## src/rtl/diag_matmul_sequencer.sv

```systemverilog
// diag_matmul_sequencer
//
// Computes C = diag(A) * B for an N-element diagonal A and an N x M matrix B.
// The job runs in three phases:
//   1. Load all N elements of A into a local register file.
//   2. Stream B in row-major order, producing one C element per B element.
//   3. Wait for the last C element to be accepted downstream.
//
// Each C element is one signed 32 x 32 multiply. It is registered, so a C
// result appears one cycle after the B element that produced it.
//
// Optional feature (compile-time macro DIAG_MATMUL_SAT_EN):
//   - Defined: the product saturates to the int32 range.
//   - Undefined: the product keeps its low 32 bits (two's-complement wrap).
//
// Ports:
//   clk, rst_n      : clock; synchronous active-low reset
//   start           : one-cycle job request (only honoured when idle)
//   busy, done      : busy from job accept to completion; done pulses once
//   a_valid/a_ready : diagonal element handshake, data on a_data
//   b_valid/b_ready : matrix element handshake, data on b_data (row-major)
//   c_valid/c_ready : result handshake, data on c_data; c_last marks C[N-1][M-1]
module diag_matmul_sequencer #(
    parameter int unsigned N = 16,
    parameter int unsigned M = 16
) (
    input  logic        clk,
    input  logic        rst_n,
    input  logic        start,
    output logic        busy,
    output logic        done,
    input  logic        a_valid,
    input  logic [31:0] a_data,
    output logic        a_ready,
    input  logic        b_valid,
    input  logic [31:0] b_data,
    output logic        b_ready,
    output logic        c_valid,
    output logic [31:0] c_data,
    input  logic        c_ready,
    output logic        c_last
);

    localparam int unsigned KW = $clog2(N);
    localparam int unsigned CW = (M > 1) ? $clog2(M) : 1;
    localparam logic [KW-1:0] KLast = KW'(N - 1);
    localparam logic [CW-1:0] CLast = CW'(M - 1);

    typedef enum logic [1:0] {StIdle, StLoadA, StStream, StFlush} state_e;

    state_e state_q, state_d;

    logic [KW-1:0] k_q;
    logic [KW-1:0] row_q;
    logic [CW-1:0] col_q;
    logic          c_valid_q;
    logic          c_last_q;
    logic [31:0]   c_data_q;

    logic signed [31:0] a_reg [N];
    logic signed [31:0] a_sel;
    logic signed [31:0] b_sig;
    logic [31:0]        product;
    logic               a_xfer;
    logic               b_xfer;
    logic               out_free;
    logic               at_end;

    assign a_sel    = a_reg[row_q];
    assign b_sig    = b_data;
    assign out_free = !c_valid_q || c_ready;
    assign at_end   = (row_q == KLast) && (col_q == CLast);
    assign a_xfer   = a_valid && a_ready;
    assign b_xfer   = b_valid && b_ready;
    assign busy     = (state_q != StIdle);
    assign c_valid  = c_valid_q;
    assign c_data   = c_data_q;
    assign c_last   = c_last_q;

`ifdef DIAG_MATMUL_SAT_EN
    logic signed [63:0] prod_full;

    // Both operands are sign-extended to 64 bits before the multiply,
    // because the left-hand side is 64 bits wide.
    assign prod_full = a_sel * b_sig;

    // The result fits in int32 only if bits 63..31 are all copies of the sign.
    always_comb begin
        product = prod_full[31:0];
        if (prod_full[63:31] != {33{prod_full[63]}}) begin
            product = prod_full[63] ? 32'h8000_0000 : 32'h7FFF_FFFF;
        end
    end
`else
    // The low 32 bits of a signed product do not depend on the high half.
    assign product = a_sel * b_sig;
`endif

    always_comb begin
        state_d = state_q;
        a_ready = 1'b0;
        b_ready = 1'b0;
        done    = 1'b0;
        unique case (state_q)
            StIdle: begin
                if (start) state_d = StLoadA;
            end
            StLoadA: begin
                a_ready = 1'b1;
                if (a_valid && (k_q == KLast)) state_d = StStream;
            end
            StStream: begin
                b_ready = out_free;
                if (b_valid && out_free && at_end) state_d = StFlush;
            end
            StFlush: begin
                if (c_valid_q && c_ready && c_last_q) begin
                    done    = 1'b1;
                    state_d = StIdle;
                end
            end
            default: state_d = StIdle;
        endcase
    end

    always_ff @(posedge clk) begin
        if (!rst_n) begin
            state_q   <= StIdle;
            k_q       <= '0;
            row_q     <= '0;
            col_q     <= '0;
            c_valid_q <= 1'b0;
            c_last_q  <= 1'b0;
            c_data_q  <= '0;
        end else begin
            state_q <= state_d;
            if (a_xfer) begin
                k_q <= (k_q == KLast) ? '0 : k_q + KW'(1);
            end
            if (b_xfer) begin
                if (col_q == CLast) begin
                    col_q <= '0;
                    row_q <= (row_q == KLast) ? '0 : row_q + KW'(1);
                end else begin
                    col_q <= col_q + CW'(1);
                end
                c_valid_q <= 1'b1;
                c_data_q  <= product;
                c_last_q  <= at_end;
            end else if (c_ready) begin
                c_valid_q <= 1'b0;
                c_last_q  <= 1'b0;
            end
        end
    end

    // No reset: a_reg is always fully reloaded before it is read.
    always_ff @(posedge clk) begin
        if (a_xfer) a_reg[k_q] <= a_data;
    end

endmodule
```

## config.mk

```make
export PLATFORM = asap7
export DESIGN_NAME = diag_matmul_sequencer
export DESIGN_NICKNAME = d
export VERILOG_FILES = /design/src/rtl/diag_matmul_sequencer.sv
export SDC_FILE = /design/constraint.sdc
export NUM_CORES = 2
export LEC_CHECK = 0
export BUFFER_PORTS_ARGS = -buffer_cell BUFx2_ASAP7_75t_R
export CAP_MARGIN = 0
export CORE_MARGIN = 2.5
export CORE_UTILIZATION = 54
export CORNER = BC
export CTS_BUF_LIST = BUFx8_ASAP7_75t_R
export DETAILED_ROUTE_END_ITERATION = 7
export GPL_TIMING_DRIVEN = 0
export PLACE_DENSITY_LB_ADDON = 0.2
export SYNTH_ARGS = -nofsm -noshare
export SYNTH_HDL_FRONTEND = slang
export SYNTH_SLANG_ARGS = --single-unit
```

## constraint.sdc

```tcl
# times in ps, capacitances in fF
create_clock -name clk -period 1270 [get_ports clk]
set_input_delay 254 -clock clk [delete_from_list [all_inputs] [get_ports clk]]
set_output_delay 254 -clock clk [all_outputs]
set_load 1 [all_outputs]
```

Word-level counts from Yosys, hierarchy flattened
Memory sizes are Yosys's and may differ from the RTL's. A register that Yosys moved wholly into a read port is not among the register bits.
Cells that the tools add are included.
Widths: inputs -> output; s select.
Cells by class
  add/subtract/negate cells: 3
  multiply operators: 1
  equality and inequality tests: 10
  mux-type cells: 19
  reductions and logical operators: 15
Operator list (count)
  $mul 32x32->32: 1
  $mux 4: 5
  $add 4x1->4 const B: 3
  $eq 4x4->1 const B: 3
  $mux 1: 9
  $logic_and 1x1->1: 8
  $mux 2: 4
  $ne 2x2->1 const B: 4
  $pmux 2 s4: 1
  $eq 2x2->1 const B: 2
  $reduce_and 4->1: 1
  $reduce_bool 2->1: 2
  $eq 2x1->1 const B: 1
  $logic_not 2->1: 1
  $reduce_and 2->1: 1
  $logic_not 1->1: 1
  $logic_or 1x1->1: 1
Word-level totals
  flip-flop bits (word level): 48
  memory bits (writable): 512
  input port bits: 70
  output and inout port bits: 38
  word-level logic and storage cells: 56
  memories: 1
Memories
  a_reg: words 16, bits a word 32, read ports 1, clocked after Yosys merged registers in 1, write ports 1, line 60  | logic signed [31:0] a_reg [N];

Logic depth before layout (Yosys ltp)
  depth in word-level cells: 7
  mapped depth: 39

Worst setup path after synthesis
OpenSTA, ideal clock, no wires.
  path type: input -> register
  from: input b_data[2]
  to: register c_data_q[31] (netlist: c_data[31])
  arrival: 965.5 ps
  required time: 1255.0 ps
  path slack: 289.5 ps
  stages: 30
  buffers on the path: 3
  path through: BUFx2 BUFx2 BUFx2 NAND2x1 FAx1 FAx1 INVx1 FAx1 INVx1 FAx1 INVx1 FAx1 XOR2x2 FAx1 INVx1 FAx1 XOR2x2 INVx1 AO21x1 OR4x1 OA211x2 AO21x1 AO22x1 AND2x2 OA21x2 MAJx2 MAJx2 XNOR2x1 AO21x1 AND2x2
On the way
  longest elaborated chain between the ends: 1
RTL lines
  start, declared: line 36  | input logic [31:0] b_data,
  $mul 32x32->32: line 96  | assign product = a_sel * b_sig;
  end signal, assigned: line 148  | c_data_q <= product;
  end, declared: line 58  | logic [31:0] c_data_q;
Every way passes these cells.
A chain may end at the register's enable or synchronous reset.

==> results.json <==
{
  "dr.pass1.iters": 4,
  "status": "complete, no violations",
  "syn_area_per_cell_um2": 0.116,
  "synth.most_common_cell": "INVx1",
  "final_area_um2": 643,
  "hold_viol": 0,
  "holdWs_ps": 47.9,
  "synthFlopType": "DFFHQNx1",
  "nets": 5912,
  "syn_nets": 5744,
  "drive_gt1_share_pct": 31.7,
  "path_class": "flop to flop",
  "critPathLaunchType": "flop",
  "die_x_um": 38.6,
  "cp_max_fo": 10,
  "critPathRequiredTime_ps": 1338,
  "finalSetupViolations": 0,
  "maxCapViolCount": 0,
  "io_buffer_count": 96,
  "synthTopCellsByCount": "INVx1 (928), AO21x1 (578), NOR2x1 (565), DFFHQNx1 (564), AND2x2 (485)",
  "largest_register_ffs": 512,
  "fin_setup_tns_ps": 0,
  "drv_slew": 0,
  "max-slew-margin-rel_pct": 56.4,
  "clk_latency_ps": 76,
  "yosys.cell_types.count": 42,
  "slowest_stage": "FAx1",
  "post-route-period-util_pct": 81.7,
  "grt_pass1_vias": 40000,
  "synthCells": 5278,
  "first_iter_violations": 1002,
  "die_y_um": 38.6,
  "path_common_cell": "FAx1",
  "ioPinCount": 108,
  "dieArea_um2": 1490,
  "ys_ff_latch": 564,
  "grt_max_degree": 12,
  "root_buffer": "BUFx8",
  "cts.sinks": 564,
  "max_stage_delay_ps": 91,
  "diodes": 0,
  "period_needed_ps": 1037,
  "routabilityCongestion": 0.651,
  "fill_cells": 6321,
  "finClkSkew_ps": 6.86,
  "yosysSeqAreaShare_pct": 26.9,
  "hp-class": "flop to flop",
  "vias": 45300,
  "clock_path_buffers": 3,
  "path_delay_family": "adder cells",
  "post-place-ws_ps": 219,
  "initial_utilization_pct": 54.8,
  "fmax_mhz": 964,
  "rr_worst_depth": 32,
  "wl_mm": 17.9,
  "reg2reg_slack_ps": 233,
  "cts_hold_buf": 0,
  "arrival_ps": 1105,
  "cts_made_buffers": 70,
  "tightest_slew_ps": 140,
  "netlist_area_um2": 610,
  "synth_top_area_cell": "DFFHQNx1",
  "wl_per_cell_um": 3.09,
  "area_growth_pct": 5.41,
  "dp_hpwl_mm": 13.5,
  "synth_async_sr_flop_share_pct": 0,
  "clkTransAtPathRegs_ps": 11,
  "ant_nets": 0,
  "fp-row-count": 123,
  "postCtsSetupBuffers": 0,
  "grtUsageTotal_pct": 14.1,
  "yosysTopAreaCellShare_pct": 26.9,
  "dpl_cell_area_um2": 626,
  "ys_warn_count": 1,
  "worstHoldPathCells": 2,
  "cp-end-kind": "flop",
  "via_per_inst": 7.81,
  "cts_tree": "done",
  "path_buf_inv": 8,
  "core_area_um2": 1110,
  "holdCritStartpoint": "row_q[3]",
  "drc": 0,
  "htree_levels": 3,
  "synth_area_leaders": "DFFHQNx1 (27%), FAx1 (13%), AO21x1 (8.3%)",
  "cts_resized": 0,
  "rsz0062_at_grt": "no",
  "timing.rr.end": "c_data[31]",
  "grt_pass1_wl_mm": 25.3,
  "gr-total-overflow": 0,
  "worst_slack_ps": 233
}
==> per-stage QoR <==
step,instances,util [%]
finish,5802,57.8
global route,5802,57.8
CTS,5802,57.8
detailed placement,5682,56.2
global placement,5682,56.2
floorplan,5278,-
==> worst max-delay path by stage <==
stage / startpoint / to / slack (ps) / cells past startpoint
after global routing: flop / c_data[31] / 196 / 32
after global placement: b_data[11] / c_data[31] / 223 / 27
after floorplan: b_data[2] / c_data[31] / 290 / 30
after detailed placement: b_data[11] / c_data[31] / 219 / 27
after CTS: flop / c_data[31] / 240 / 32
final: flop / c_data[31] / 233 / 32
==> layout by cell type (no fill, tap or decap), types with 6 or more instances in the layout <==
master / netlist / layout
INVx1: 928 / 951
AO21x1: 578 / 578
NOR2x1: 565 / 565
DFFHQNx1: 564 / 564
AND2x2: 485 / 485
BUFx2: 357 / 453
FAx1: 396 / 396
NAND2x1: 359 / 359
OA211x2: 275 / 275
XNOR2x2: 173 / 173
OR3x1: 143 / 143
AND3x1: 122 / 122
BUFx8: 0 / 88
XOR2x2: 75 / 75
OA21x2: 61 / 61
OR2x2: 56 / 56
MAJx2: 35 / 35
OAI21x1: 18 / 18
BUFx3: 11 / 11
OR4x1: 8 / 8
AO22x1: 7 / 7
AOI21x1: 7 / 7
NAND3x1: 6 / 6
==> cell type report <==
type | count | area, um2 | area share, %
inverter | 929 | 40.6 | 6.32
timing repair buffer | 96 | 7.00 | 1.09
sequential | 564 | 164 | 25.6
tap | 308 | 8.98 | 1.40
multi-input combinational | 3412 | 377 | 58.7
buffer | 373 | 27.7 | 4.31
clock buffer | 88 | 15.4 | 2.39
clock inverter | 32 | 1.65 | 0.256
==> cells by family (layout without fill, tap and decap cells) <==
group	after synthesis	after routing	synth area share, %
compound gates	968	968	15.8
xor+xnor	251	251	6.60
fa+ha+maj	431	431	14.0
buf+inv	1302	1518	11.2
flops	564	564	26.9
simple gates	1762	1762	25.5
==> tightest hold or removal path: stages (launching register included) <==
cell and delay, ps:
DFFHQNx1 39, OAI21x1 7, AND3x1 14
==> per-layer routing <==
| metal | global-route usage [%] | wire length (um) | up-vias |
|---|---|---|---|
| M7 | 0 | 5 | - |
| M6 | 0 | 9 | 4 |
| M5 | 4.02 | 757 | 19 |
| M4 | 4.52 | 2530 | 435 |
| M3 | 30.5 | 9100 | 3539 |
| M2 | 29.5 | 5510 | 25500 |
| M1 | - | - | 15800 |
Power is left out: the tool's default activity adds up to more than one toggle a clock period on the data nets, which glitch-free logic cannot reach.
